==> src/rtl/universal_shift_seq_pkg.sv <==
// usrseq_pkg: mode codes and FSM state encoding shared by the universal shift sequencer
package usrseq_pkg;
    localparam logic [2:0] MODE_HOLD = 3'd0;
    localparam logic [2:0] MODE_LOAD = 3'd1;
    localparam logic [2:0] MODE_INV  = 3'd2;
    localparam logic [2:0] MODE_SHR  = 3'd3;
    localparam logic [2:0] MODE_SHL  = 3'd4;
    localparam logic [2:0] MODE_ROR  = 3'd5;
    localparam logic [2:0] MODE_ROL  = 3'd6;
    localparam logic [2:0] MODE_LFSR = 3'd7;
    localparam logic [0:0] ST_IDLE   = 1'b0;
    localparam logic [0:0] ST_RUN    = 1'b1;
endpackage

==> src/rtl/universal_shift_seq_next.sv <==
// universal_reg_next: combinational next-value of the universal register for one step
module universal_reg_next
    import usrseq_pkg::*;
#(
    parameter int               WIDTH = 8,
    parameter logic [WIDTH-1:0] TAPS  = 8'hB8,
    parameter logic [WIDTH-1:0] SEED  = 8'd1
) (
    input  logic [WIDTH-1:0] p,
    input  logic [2:0]       mode,
    input  logic [WIDTH-1:0] p_din,
    input  logic             s_right_din,
    input  logic             s_left_din,
    output logic [WIDTH-1:0] p_nxt
);
    logic [WIDTH-1:0] lfsr;
    // An all-zero state would lock the LFSR, so it is reseeded instead
    assign lfsr = (p == '0) ? SEED : ({1'b0, p[WIDTH-1:1]} ^ (p[0] ? TAPS : '0));
    always_comb begin
        p_nxt = (mode == MODE_LOAD) ? p_din :
                (mode == MODE_INV)  ? ~p :
                (mode == MODE_SHR)  ? {s_right_din, p[WIDTH-1:1]} :
                (mode == MODE_SHL)  ? {p[WIDTH-2:0], s_left_din} :
                (mode == MODE_ROR)  ? {p[0], p[WIDTH-1:1]} :
                (mode == MODE_ROL)  ? {p[WIDTH-2:0], p[WIDTH-1]} :
                (mode == MODE_LFSR) ? lfsr : p;
    end
endmodule

==> src/rtl/universal_shift_seq.sv <==
// universal_shift_seq: universal register repeating a latched operation for a programmed step count
module universal_shift_seq
    import usrseq_pkg::*;
#(
    parameter int               WIDTH = 8,
    parameter int               CNT_W = 8,
    parameter logic [WIDTH-1:0] TAPS  = 8'hB8,
    parameter logic [WIDTH-1:0] INIT  = '0,
    parameter logic [WIDTH-1:0] SEED  = 8'd1
) (
    input  logic             clk,
    input  logic             rst,
    input  logic             start,
    input  logic [2:0]       mode,
    input  logic [CNT_W-1:0] steps,
    input  logic [WIDTH-1:0] p_din,
    input  logic             s_right_din,
    input  logic             s_left_din,
    output logic [WIDTH-1:0] p_dout,
    output logic             s_left_dout,
    output logic             s_right_dout,
    output logic             busy,
    output logic             done
);
    logic [0:0]       state_q, state_d;
    logic [CNT_W-1:0] rem_q, rem_d;
    logic [2:0]       mode_q, mode_d;
    logic [WIDTH-1:0] p_q, p_d, p_nxt;
    logic             done_q, done_d;
    logic             idle, go, last;

    universal_reg_next #(.WIDTH(WIDTH), .TAPS(TAPS), .SEED(SEED)) u_next (
        .p           (p_q),
        .mode        (mode_q),
        .p_din       (p_din),
        .s_right_din (s_right_din),
        .s_left_din  (s_left_din),
        .p_nxt       (p_nxt)
    );

    assign idle = (state_q == ST_IDLE);
    assign go   = idle && start;
    assign last = !idle && (rem_q == CNT_W'(1));

    always_comb begin
        mode_d  = go ? mode : mode_q;
        rem_d   = go ? steps : idle ? rem_q : rem_q - CNT_W'(1);
        state_d = (go && steps != '0) ? ST_RUN : last ? ST_IDLE : state_q;
        p_d     = idle ? p_q : p_nxt;
        done_d  = (go && steps == '0) || last;
    end

    always_ff @(posedge clk or posedge rst) begin
        if (rst) begin
            state_q <= ST_IDLE;
            rem_q   <= '0;
            mode_q  <= MODE_HOLD;
            p_q     <= INIT;
            done_q  <= 1'b0;
        end else begin
            state_q <= state_d;
            rem_q   <= rem_d;
            mode_q  <= mode_d;
            p_q     <= p_d;
            done_q  <= done_d;
        end
    end

    assign p_dout       = p_q;
    assign s_left_dout  = p_q[0];
    assign s_right_dout = p_q[WIDTH-1];
    assign busy         = (state_q == ST_RUN);
    assign done         = done_q;
endmodule

==> config.mk <==
export PLATFORM = asap7
export DESIGN_NAME = universal_shift_seq
export DESIGN_NICKNAME = d
export VERILOG_FILES = /design/src/rtl/universal_shift_seq_pkg.sv /design/src/rtl/universal_shift_seq_next.sv /design/src/rtl/universal_shift_seq.sv
export SDC_FILE = /design/constraint.sdc
export NUM_CORES = 1
export LEC_CHECK = 0
export BUFFER_PORTS_ARGS = -buffer_cell BUFx2_ASAP7_75t_R
export CORE_MARGIN = 3
export CORE_UTILIZATION = 60
export CORNER = BC
export DETAILED_ROUTE_END_ITERATION = 10
export PLACE_DENSITY = 0.95
export SLEW_MARGIN = 15
export SYNTH_ARGS = -nofsm -noshare
export SYNTH_HDL_FRONTEND = slang
export SYNTH_SLANG_ARGS = --single-unit
==> constraint.sdc <==
# times in ps, capacitances in fF
create_clock -name clk -period 310 [get_ports clk]
set_clock_uncertainty 20 [all_clocks]
set_input_delay 31 -clock clk [delete_from_list [all_inputs] [get_ports clk]]
set_output_delay 31 -clock clk [all_outputs]
set_load 0.5 [all_outputs]
* After elaboration in Yosys (flattened, before gate mapping) *
Index checks and enable logic that the tools add are counted.

storage, ports and cells
  input bits = 24
  register bits = 21
  word-level logic and storage cells = 42
  output and inout port bits = 12

operators by class
  mux-type cells = 13
  bitwise logic cells = 3
  add/subtract/negate cells = 1
  reduce and logical (&&, ||, !) cells = 12
  equality and inequality tests = 8

operator list
  operator                                          count
  two-way mux 8 bit                                 11
  logical NOT 8 bit                                 2
  == test 3 bit, second input constant              4
  == test 8 x 1 -> 1 bit, second input constant     1
  NOT 8 bit                                         1
  nonzero test 8 bit                                1
  subtractor 8 x 1 -> 8 bit, second input constant  1
  XOR 7 x 8 -> 8 bit                                1
  nonzero test 7 bit                                1
  == test 3 x 2 -> 1 bit, second input constant     2
  logical AND 1 bit                                 4
  nonzero test 2 bit                                2
  == test 3 x 1 -> 1 bit, second input constant     1
  two-way mux 1 bit                                 2
  AND reduction 2 bit                               1
  logical OR 1 bit                                  1
  NOT 1 bit                                         1

* Depth between registers and ports, before layout *
Gate-level depths: netlist of run 1.

  depth after elaboration = 10
  depth in mapped cells = 6
  gate-level depth less buffers = 5

* Cells and area by module *
A second synthesis of run 1 with hierarchy kept.

unflattened totals
  cells, all modules = 203
  area, all modules = 25.661 um2

by module, submodules not included
  module               cells each  sequential area each (um2)  area each (um2)  instances
  universal_shift_seq  118         7.961                       17.190           1
  universal_reg_next   85          0.000                       8.471            1

* Worst setup path before layout of run 1 *
No wires, ideal clock.

  path type = register to register
  start = register mode_q[1]
  end = register p_q[5], in the netlist p_dout[5]
  setup time = 5.3 ps
  path slack = 122.9 ps
  required time = 284.7 ps
  stages on the path, launching flop included = 6
  clock period less this slack = 187.1 ps
  buffers on the path = 1
  data arrival time = 161.8 ps
  cell sequence = DFFASRHQNx1 > BUFx4f > AO21x1 > AO222x2 > AO221x1 > AO22x2

on the way
  cells in the longest elaborated chain, start to end = 7
  elaborated cells on any way between the ends = 15
  classes of those cells = 7 x eq/ne; 6 x mux; 2 x reduce/logical

ends and longest elaborated chain
  item                      RTL line                        text
  start: declaration        universal_shift_seq.sv:27       logic [2:0] mode_q, mode_d;
  start signal: assignment  universal_shift_seq.sv:63       mode_q <= mode_d;
  == test 3 bit             universal_shift_seq_next.sv:25  (mode == MODE_ROL) ? {p[WIDTH-2:0], p[WIDTH-1]} :
  two-way mux 8 bit         universal_shift_seq_next.sv:25
  two-way mux 8 bit         universal_shift_seq_next.sv:24  (mode == MODE_ROR) ? {p[0], p[WIDTH-1:1]} :
  two-way mux 8 bit         universal_shift_seq_next.sv:23  (mode == MODE_SHL) ? {p[WIDTH-2:0], s_left_din} :
  two-way mux 8 bit         universal_shift_seq_next.sv:22  (mode == MODE_SHR) ? {s_right_din, p[WIDTH-1:1]} :
  two-way mux 8 bit         universal_shift_seq_next.sv:21  (mode == MODE_INV) ? ~p :
  two-way mux 8 bit         universal_shift_seq_next.sv:20  p_nxt = (mode == MODE_LOAD) ? p_din :
  end signal: assignment    universal_shift_seq.sv:64       p_q <= p_d;
  end: declaration          universal_shift_seq.sv:28       logic [WIDTH-1:0] p_q, p_d, p_nxt;

Parallel ways exist; a longest one is shown, timed or not.
A chain may end at the register's enable or synchronous reset.

* Worst setup path in the final report of run 1 *
  start = register mode_q[2]
  end = register p_q[6], in the netlist p_dout[6]

Same word-level chain as after synthesis.

==> results.py, run 1 <==
metrics = {
    "global_routing": {
        "grt-ovfl-total": 0,
        "grt_pass1_vias": 1741,
        "grt_max_degree": 22,
        "grt_pass1_wl_um": 878,
        "grt_use_total": 0.0446,
    },
    "timing": {
        "maxSlewViolCount": 0,
        "fin_crit_ps": 230,
        "setup_viol": 0,
        "rsz0062_at_grt": "false",
        "setup_tns_ps": 0,
        "tightest_slew_ps": 128,
        "hold_viol": 0,
        "fmax_mhz": 4360,
        "relSlewSlack": 0.600,
        "period_share": 0.740,
    },
    "die": {
        "die_area_sq_um": 152,
        "start_util": 0.648,
        "fp.dieH_um": 12.3,
        "pin_count": 36,
        "die_x_um": 12.3,
        "coreArea_sq_um": 37.2,
        "placementRows": 22,
    },
    "detailed_routing": {
        "drt_iter0_markers": 73,
        "avgViaCountPerCell": 7.08,
        "wirelength_um": 572,
        "routedWlPerCell_um": 2.01,
        "via_count": 2019,
        "drc": 0,
        "first_pass_iters": 4,
        "final_antenna_net_count": 0,
    },
    "worst_hold_path": {
        "hold_end": "rem_q[4]$_DFFE_PP0P_",
        "hold_start": "steps[4]",
        "worstHoldPathCells": 4,
        "min_path_type": "in -> reg",
    },
    "power": {
        "power_density_mw_per_mm2": 31400,
        "peakVddDrop_v": 0.00851,
        "leakagePower_nw": 15.1,
    },
    "critical_path": {
        "worst_setup_path_end_kind": "flip-flop",
        "required_ps": 324,
        "arrival_ps": 243,
        "slowest_stage": "DFFASRHQNx1",
        "reg2reg_from": "mode_q[2]$_DFFE_PP0P_",
        "slowest_delay_ps": 80,
        "worstPathCellList": "INVx1, AO22x1, AO21x1, OA211x2, AO21x2",
        "r2r_cells": 5,
        "critPathKind": "reg -> reg",
        "cp-start-kind": "flip-flop",
        "cp_max_fo": 16,
        "reg2reg_setup_slack_ps": 80,
        "rr_endpoint": "p_dout[6]$_DFFE_PP0P_",
    },
    "clock_tree": {
        "insertion_delay_ps": 35,
        "cts_inserted_buffers": 3,
        "clk_path_buf_depth": 2,
        "path_clk_slew_ps": 27,
        "h-tree-depth": 1,
        "cts-root-buf": "BUFx2",
        "tritoncts": "built",
        "cts.sinks": 21,
        "cts_setup_buffers": 0,
        "cts_resized": 0,
    },
    "yosys": {
        "synth_cells": 185,
        "synth_warnings": 1,
        "synth_ff_type": "DFFASRHQNx1",
        "synth_top_area_share": 0.330,
        "ys_async_sr_fraction": 1.00,
        "synth.distinct_cells": 33,
        "yosys-top-cells-area": "DFFASRHQNx1, AO21x1, OA21x2",
        "ys_seq_elements": 21,
        "synth_area_per_cell_sq_um": 0.130,
        "yosysTopAreaCell": "DFFASRHQNx1",
        "syn_area_sq_um": 24.1,
        "ys_seq_area_frac": 0.330,
    },
    "final_layout": {
        "final_cells": 285,
        "stdcell_area_sq_um": 28.9,
        "layout.nets": 266,
        "final_common_cell": "BUFx2",
        "syn_to_final_growth_pct": 19.8,
        "layout-drive-gt1-share": 0.448,
        "layout_common_cells": "BUFx2, AO21x1, DFFASRHQNx1, TIEHIx1, OA21x2",
        "antennaDiodeCount": 0,
        "final_util": 0.776,
    },
    "place": {
        "dp_hpwl_um": 440,
        "port_buffers": 35,
        "place_congestion": 0.510,
        "dp.cells": 271,
        "dpl-instance-area_sq_um": 27.7,
    },
    "run_status": {
        "outcome": "completed",
    },
    "run": {
        "drv_cap": 0,
    },
}
worst max path at each step:
stage          cells past startpoint  slack (ps)                   from                    end
2_1_floorplan                      5         123  mode_q[1]$_DFFE_PP0P_  p_dout[5]$_DFFE_PP0P_
3_3_place_gp                       5          90  mode_q[2]$_DFFE_PP0P_  p_dout[6]$_DFFE_PP0P_
3_5_place_dp                       5          88  mode_q[2]$_DFFE_PP0P_  p_dout[6]$_DFFE_PP0P_
4_1_cts                            5          85  mode_q[2]$_DFFE_PP0P_  p_dout[6]$_DFFE_PP0P_
5_1_grt                            3          79       busy$_DFFE_PP0P_                   busy
6_report                           5          80  mode_q[2]$_DFFE_PP0P_  p_dout[6]$_DFFE_PP0P_
sequential cells by signal, indices dropped and copies added, names as in the netlist:
register  flops
done          1
busy          1
mode_q        3
p_dout        8
rem_q         8
cell usage after synthesis (all sizes together) (6+ instances only):
library cell,number
NAND2,14
BUF,15
DFFASRHQN,21
OA211,13
AO221,6
AND2,6
AO21,24
NOR2,7
INV,17
OA21,15
kinds of logic (layout without fill, tap and decap cells):
logic type,count (synthesis),count (layout),share of synthesized area
flip-flops,21,21,0.330
other,1,21,0.00181
adder cells (fa/ha/maj),3,3,0.0163
AO/OA/AOI/OAI,71,71,0.325
AND/OR/NAND/NOR,49,49,0.185
buffers and inverters,32,68,0.0889
XOR/XNOR,8,8,0.0532
per-stage QoR:
stage               power (mW)  setup slack, ps  hold slack (ps)
floorplan                0.782              123             14.7
global placement         0.828             89.8             29.4
detailed placement       0.836             87.8             29.2
CTS                      0.905             85.4            0.194
global route             0.937             78.7            0.180
finish                   0.906             80.5            0.935
timing repair:
action                                  CTS  global route
endpoints found under the hold margin     9             0
endpoints found under the setup margin    0             0
hold buffers                             10             0
routing by layer:
| layer | routed length (um) | GRT usage |
|---|---|---|
| M7 | 0 | 0 |
| M6 | 0 | 0 |
| M5 | 66 | 0.0316 |
| M4 | 71 | 0.0171 |
| M3 | 247 | 0.0741 |
| M2 | 187 | 0.0979 |
where the power goes:
| group | internal, mW | total, mW | switching (mW) |
|---|---|---|---|
| sequential | 0.180 | 0.282 | 0.101 |
| clock | 0.0350 | 0.0675 | 0.0325 |
| combinational | 0.332 | 0.557 | 0.225 |
| total | 0.548 | 0.906 | 0.359 |
critical path: cells and delay by family (launching register included):
family	cells	cell delay, ps
flip-flops	1	80
buffers and inverters	1	39
AO/OA/AOI/OAI	4	86
cell type report:
type,instances,area [sq um]
Sequential cell,21,7.96
Timing Repair Buffer,47,3.46
Multi-Input combinational cell,131,14.0
Inverter,17,0.860
Tie cell,21,0.919
Tap cell,44,1.28
Fill cell,189,8.33
Clock buffer,4,0.452
Power figures use the tool's default switching activity.
==> run 2: changes to the inputs <==
--- a/config.mk
+++ b/config.mk
@@ -7,10 +7,10 @@
 export LEC_CHECK = 0
 export BUFFER_PORTS_ARGS = -buffer_cell BUFx2_ASAP7_75t_R
 export CORE_MARGIN = 3
-export CORE_UTILIZATION = 60
+export CORE_UTILIZATION = 56
 export CORNER = BC
 export DETAILED_ROUTE_END_ITERATION = 10
-export PLACE_DENSITY = 0.95
+export PLACE_DENSITY = 0.93
 export SLEW_MARGIN = 15
 export SYNTH_ARGS = -nofsm -noshare
 export SYNTH_HDL_FRONTEND = slang
==> constraint.sdc (replaced) <==
# times in ps, capacitances in fF
create_clock -name clk -period 215 [get_ports clk]
set_clock_uncertainty 20 [all_clocks]
set_input_delay 21.5 -clock clk [delete_from_list [all_inputs] [get_ports clk]]
set_output_delay 21.5 -clock clk [all_outputs]
set_load 0.5 [all_outputs]
==> run 2 against run 1 <==
Compared with the run above:
- flip-flop and latch count stayed put
- utilization is 1.9 points lower
- clock-buffer cell count stayed put
- largest cell class unchanged
- combinational power is 59% higher
- critical endpoint is now p_dout[5]$_DFFE_PP0P_
- highest routed layer unchanged
- critical path depth stayed put
- sequential power is 33% higher
- routed wire length is 11% higher
- non-clock buffer count is 23 higher
==> results.py, run 2 (same netlist as run 1, synthesis figures left out) <==
metrics = {
    "run_status": {
        "outcome": "completed",
    },
    "clock_tree": {
        "path_clk_slew_ps": 29,
        "insertion_delay_ps": 36,
        "tritoncts": "built",
        "clk_path_buf_depth": 2,
        "cts_resized": 0,
        "cts_inserted_buffers": 3,
        "cts.sinks": 21,
        "h-tree-depth": 1,
        "cts-root-buf": "BUFx2",
    },
    "die": {
        "die_area_sq_um": 158,
        "pin_count": 36,
        "coreArea_sq_um": 40.6,
        "placementRows": 23,
        "start_util": 0.594,
        "fp.dieH_um": 12.6,
        "die_x_um": 12.6,
    },
    "timing": {
        "setup_tns_ps": 0,
        "rsz0062_at_grt": "false",
        "fmax_mhz": 4780,
        "fin_crit_ps": 209,
        "maxSlewViolCount": 0,
        "tightest_slew_ps": 132,
        "hold_viol": 0,
        "relSlewSlack": 0.586,
        "setup_viol": 0,
        "period_share": 0.974,
    },
    "place": {
        "place_congestion": 0.518,
        "dp.cells": 281,
        "port_buffers": 35,
        "dp_hpwl_um": 479,
    },
    "global_routing": {
        "grt-ovfl-total": 0,
        "grt_max_degree": 22,
        "grt_pass1_vias": 1952,
        "grt_use_total": 0.0467,
        "grt_pass1_wl_um": 977,
    },
    "detailed_routing": {
        "avgViaCountPerCell": 6.95,
        "wl_m3_um": 293,
        "drc": 0,
        "first_pass_iters": 4,
        "drt-m2-wl_um": 213,
        "drt_iter0_markers": 67,
        "final_antenna_net_count": 0,
        "routedWlPerCell_um": 2.05,
        "wirelength_um": 637,
        "via_count": 2155,
        "m4RoutedLength_um": 78,
    },
    "final_layout": {
        "final_cells": 310,
        "layout-drive-gt1-share": 0.496,
        "final_common_cell": "BUFx2",
        "fillCellCount": 191,
        "layout.nets": 289,
        "antennaDiodeCount": 0,
        "syn_to_final_growth_pct": 27.5,
        "layout_common_cells": "BUFx2, AO21x1, DFFASRHQNx1, TIEHIx1, OA21x2",
    },
    "critical_path": {
        "cp-start-kind": "flip-flop",
        "reg2reg_from": "mode_q[1]$_DFFE_PP0P_",
        "arrival_ps": 223,
        "rr_endpoint": "p_dout[5]$_DFFE_PP0P_",
        "slowest_stage": "DFFASRHQNx1",
        "worstPathCellList": "INVx2, AND2x2, AO222x2, AO221x1, AO22x2",
        "r2r_cells": 5,
        "slowest_delay_ps": 67,
        "required_ps": 229,
        "worst_setup_path_end_kind": "flip-flop",
        "critPathKind": "reg -> reg",
        "cp-startpoint": "mode_q[1]$_DFFE_PP0P_",
        "reg2reg_setup_slack_ps": 6,
        "cp_max_fo": 10,
    },
    "power": {
        "switching_share": 0.393,
        "power_density_mw_per_mm2": 44300,
        "p_comb_frac": 0.651,
        "clock_power_share": 0.073,
        "leakagePower_nw": 16.3,
        "cellInternalPower_mw": 0.825,
        "peakVddDrop_v": 0.0122,
        "seq_power_share": 0.276,
        "p_switching_mw": 0.535,
    },
    "worst_hold_path": {
        "hold_end": "p_dout[7]$_DFFE_PP0P_",
        "min_path_type": "in -> reg",
        "worstHoldPathCells": 4,
        "hold_start": "p_din[7]",
    },
    "run": {
        "drv_cap": 0,
    },
}
[run 2: cell types whose count changed in the layout (fill, tap and decap cells not counted), sizes merged]
cell,change
BUF,+23
[run 2: timing repair]
item,CTS,global route
endpoints found under the hold margin,40,1
setup buffers,0,0
hold buffers,24,1
[run 2: power by group through the flow]
stage	Combinational, mW	Sequential, mW	Clock, mW
CTS	0.882	0.374	0.100
global route	0.917	0.382	0.105
floorplan	0.791	0.337	0
finish	0.886	0.375	0.0994
global placement	0.862	0.375	0
detailed placement	0.871	0.379	0
[run 2: routing by layer]
metal / global-route usage / part of all wire / up-vias
M1: - / - / 798
M2: 0.100 / 0.33 / 1118
M3: 0.0863 / 0.46 / 193
M4: 0.0162 / 0.12 / 46
M5: 0.0259 / 0.080 / 0
M6: 0 / 0 / 0
M7: 0 / 0 / -
[run 2: critical path, delay by kind of cell, from the launching register on]
| kind | cells | cell delay [ps] |
|---|---|---|
| simple gates | 1 | 23 |
| flops | 1 | 67 |
| compound gates | 3 | 70 |
| buf+inv | 1 | 24 |
[run 2: worst max-delay path by stage]
stage,slack (ps),depth (start not counted),endpoint
6_report,6,5,p_dout[5]$_DFFE_PP0P_
5_1_grt,3,5,p_dout[5]$_DFFE_PP0P_
4_1_cts,10,5,p_dout[5]$_DFFE_PP0P_
3_5_place_dp,14,5,p_dout[5]$_DFFE_PP0P_
3_3_place_gp,15,5,p_dout[5]$_DFFE_PP0P_
2_1_floorplan,28,5,p_dout[5]$_DFFE_PP0P_
[run 2: through the flow]
stage | hold slack [ps] | utilization | setup slack, ps | power (mW) | instance area [sq um]
2_1_floorplan | 5.18 | - | 27.9 | 1.13 | 25.0
4_1_cts | 0.816 | 0.756 | 10.2 | 1.36 | 30.7
3_5_place_dp | 19.7 | 0.701 | 14.1 | 1.25 | 28.5
3_3_place_gp | 19.0 | 0.701 | 14.8 | 1.24 | 28.5
6_report | 2.57 | 0.757 | 5.63 | 1.36 | 30.7
5_1_grt | 0.767 | 0.757 | 2.83 | 1.40 | 30.7
[run 2: final cells by class]
cell class,count,area [sq um],share of cell area
Multi-Input combinational cell,131,14.0,0.454
Sequential cell,21,7.96,0.259
Timing Repair Buffer,70,5.25,0.171
Tap cell,46,1.34,0.0436
Tie cell,21,0.919,0.0299
Inverter,17,0.860,0.0280
Clock buffer,4,0.452,0.0147
==> run 3: changes to the inputs <==
--- a/config.mk
+++ b/config.mk
@@ -5,12 +5,13 @@
 export SDC_FILE = /design/constraint.sdc
 export NUM_CORES = 1
 export LEC_CHECK = 0
+export ABC_AREA = 1
 export BUFFER_PORTS_ARGS = -buffer_cell BUFx2_ASAP7_75t_R
 export CORE_MARGIN = 3
 export CORE_UTILIZATION = 56
 export CORNER = BC
 export DETAILED_ROUTE_END_ITERATION = 10
-export PLACE_DENSITY = 0.93
+export PLACE_DENSITY = 0.92
 export SLEW_MARGIN = 15
 export SYNTH_ARGS = -nofsm -noshare
 export SYNTH_HDL_FRONTEND = slang
==> run 3 against run 2 <==
Compared with the run above:
- worst hold slack worse by 2.3 ps
- sequential power about the same
- first-iteration DRC count down 27%
- sequential share of layout area down 1.5 points
- routed wire length down 3.1%
- global-route usage about the same
- final area up 6.3%
- total power up 9.4%
- critical path depth unchanged
- largest cell class unchanged
- highest routed layer unchanged
==> results.py, run 3 <==
metrics = {
    "place": {
        "place_congestion": 0.517,
        "port_buffers": 35,
        "dp_hpwl_um": 434,
        "dp.cells": 291,
    },
    "critical_path": {
        "worst_setup_path_end_kind": "flip-flop",
        "cp_max_fo": 11,
        "cp-start-kind": "flip-flop",
        "slowest_delay_ps": 71,
        "required_ps": 229,
        "slowest_stage": "DFFASRHQNx1",
        "r2r_cells": 5,
        "arrival_ps": 223,
        "critPathKind": "reg -> reg",
        "worstPathCellList": "NAND2x2, NOR2x2, AO221x1, OA21x2, AO21x2",
    },
    "yosys": {
        "synth_cells": 193,
        "yosysMostFrequentCell": "INVx1",
        "ys_seq_area_frac": 0.323,
        "ys_async_sr_fraction": 1.00,
        "synth_commonest_cells": "INVx1, DFFASRHQNx1, AO21x1, NOR2x1",
        "synth_top_area_share": 0.323,
        "syn_area_sq_um": 24.6,
        "synth_warnings": 1,
        "synth_area_per_cell_sq_um": 0.128,
        "yosys-top-cells-area": "DFFASRHQNx1, AO21x1, NOR2x1",
        "yosysTopAreaCell": "DFFASRHQNx1",
        "synth.distinct_cells": 32,
        "synth_ff_type": "DFFASRHQNx1",
        "ys_seq_elements": 21,
    },
    "run_status": {
        "outcome": "completed",
    },
    "clock_tree": {
        "cts_inserted_buffers": 3,
        "tritoncts": "built",
        "path_clk_slew_ps": 29,
        "cts.sinks": 21,
        "cts_setup_buffers": 0,
        "h-tree-depth": 1,
        "clk_path_buf_depth": 2,
        "cts-root-buf": "BUFx2",
        "insertion_delay_ps": 36,
    },
    "timing": {
        "maxSlewViolCount": 0,
        "fin_crit_ps": 209,
        "tightest_slew_ps": 131,
        "timing.hold.ws_ps": 0.242,
        "hold_viol": 0,
        "relSlewSlack": 0.591,
        "rsz0062_at_grt": "false",
        "setup_viol": 0,
        "period_share": 0.972,
        "setup_tns_ps": 0,
        "fmax_mhz": 4780,
    },
    "final_layout": {
        "syn_to_final_growth_pct": 32.7,
        "final_common_cell": "BUFx2",
        "fillCellCount": 191,
        "layout-drive-gt1-share": 0.444,
        "layout_common_cells": "BUFx2, INVx1, DFFASRHQNx1, TIEHIx1",
        "antennaDiodeCount": 0,
        "seqCellArea_sq_um": 7.96,
        "final_cells": 339,
        "multi_input_area_sq_um": 13.9,
        "layout.nets": 318,
    },
    "global_routing": {
        "grt_max_degree": 22,
        "grt_pass1_wl_um": 983,
        "grt_use_total": 0.0469,
        "grt_pass1_vias": 2041,
        "grt-ovfl-total": 0,
    },
    "detailed_routing": {
        "avgViaCountPerCell": 6.31,
        "via_count": 2139,
        "first_pass_iters": 4,
        "wirelength_um": 617,
        "final_antenna_net_count": 0,
        "drc": 0,
        "routedWlPerCell_um": 1.82,
        "drt_iter0_markers": 49,
    },
    "power": {
        "power_density_mw_per_mm2": 45600,
        "leakagePower_nw": 16.4,
        "peakVddDrop_v": 0.0127,
    },
    "run": {
        "drv_cap": 0,
    },
    "die": {
        "coreArea_sq_um": 40.9,
        "fp.dieH_um": 12.6,
        "start_util": 0.602,
        "pin_count": 36,
        "die_x_um": 12.6,
        "placementRows": 23,
        "die_area_sq_um": 159,
    },
    "worst_hold_path": {
        "worstHoldPathCells": 5,
        "min_path_type": "in -> reg",
    },
}
-- run 3: repair_timing --
action,4_1_cts,5_1_grt
hold buffers,39,5
resized for setup,0,0
endpoints found under the hold margin,39,5
-- run 3: logic make-up (layout without fill, tap and decap cells) --
family          Yosys count  after routing  synth area share
compound gates           72             72             0.329
simple gates             52             52             0.208
buf+inv                  43            123             0.112
flops                    21             21             0.323
xor+xnor                  4              4            0.0261
other cells               1             21           0.00178
-- run 3: critical path: cells and delay by family, from the launching register on --
family	cells	cell delay, ps
AND/OR/NAND/NOR	2	54
flip-flops	1	71
AO/OA/AOI/OAI	3	59
-- run 3: layout make-up --
class | instances | share of cell area
clock buffer | 4 | 0.0138
inverter | 31 | 0.0487
multi-input combinational | 128 | 0.424
sequential | 21 | 0.244
tap | 46 | 0.0411
tie | 21 | 0.0281
timing repair buffer | 88 | 0.200
-- run 3: metal layers --
layer	wire (um)	track usage	vias up
M1	-	-	826
M2	192	0.0914	1108
M3	318	0.0993	180
M4	84	0.0216	25
M5	23	0.0140	0
M6	0	0	0
M7	0	0	-
-- run 3: where the power goes --
| group | total (mW) | switching (mW) | internal [mW] |
|---|---|---|---|
| combinational | 1.02 | 0.496 | 0.521 |
| sequential | 0.372 | 0.112 | 0.260 |
| clock | 0.0988 | 0.0483 | 0.0505 |
-- run 3: worst paths after layout --
kind | start | to | slack (ps)
setup / recovery | mode_q[2]$_DFFE_PP0P_ | p_dout[7]$_DFFE_PP0P_ | 6
hold / removal | p_din[1] | p_dout[1]$_DFFE_PP0P_ | 0.2
setup reg to reg | mode_q[2]$_DFFE_PP0P_ | p_dout[7]$_DFFE_PP0P_ | 6
hold reg to reg | p_dout[2]$_DFFE_PP0P_ | p_dout[2]$_DFFE_PP0P_ | 28
max in group asynchronous | rst | p_dout[5]$_DFFE_PP0P_ | 147
min in group asynchronous | rst | rem_q[0]$_DFFE_PP0P_ | 4
-- run 3: stage by stage --
step           total power, mW  utilization  worst slack, ps  instance area [sq um]
3_5_place_dp              1.35        0.709             12.1                   29.0
4_1_cts                   1.48        0.789             6.97                   32.3
6_report                  1.49        0.798             5.94                   32.7
2_1_floorplan             1.23            -             14.0                   25.5
3_3_place_gp              1.34        0.709             14.6                   29.0
5_1_grt                   1.55        0.798            0.739                   32.7
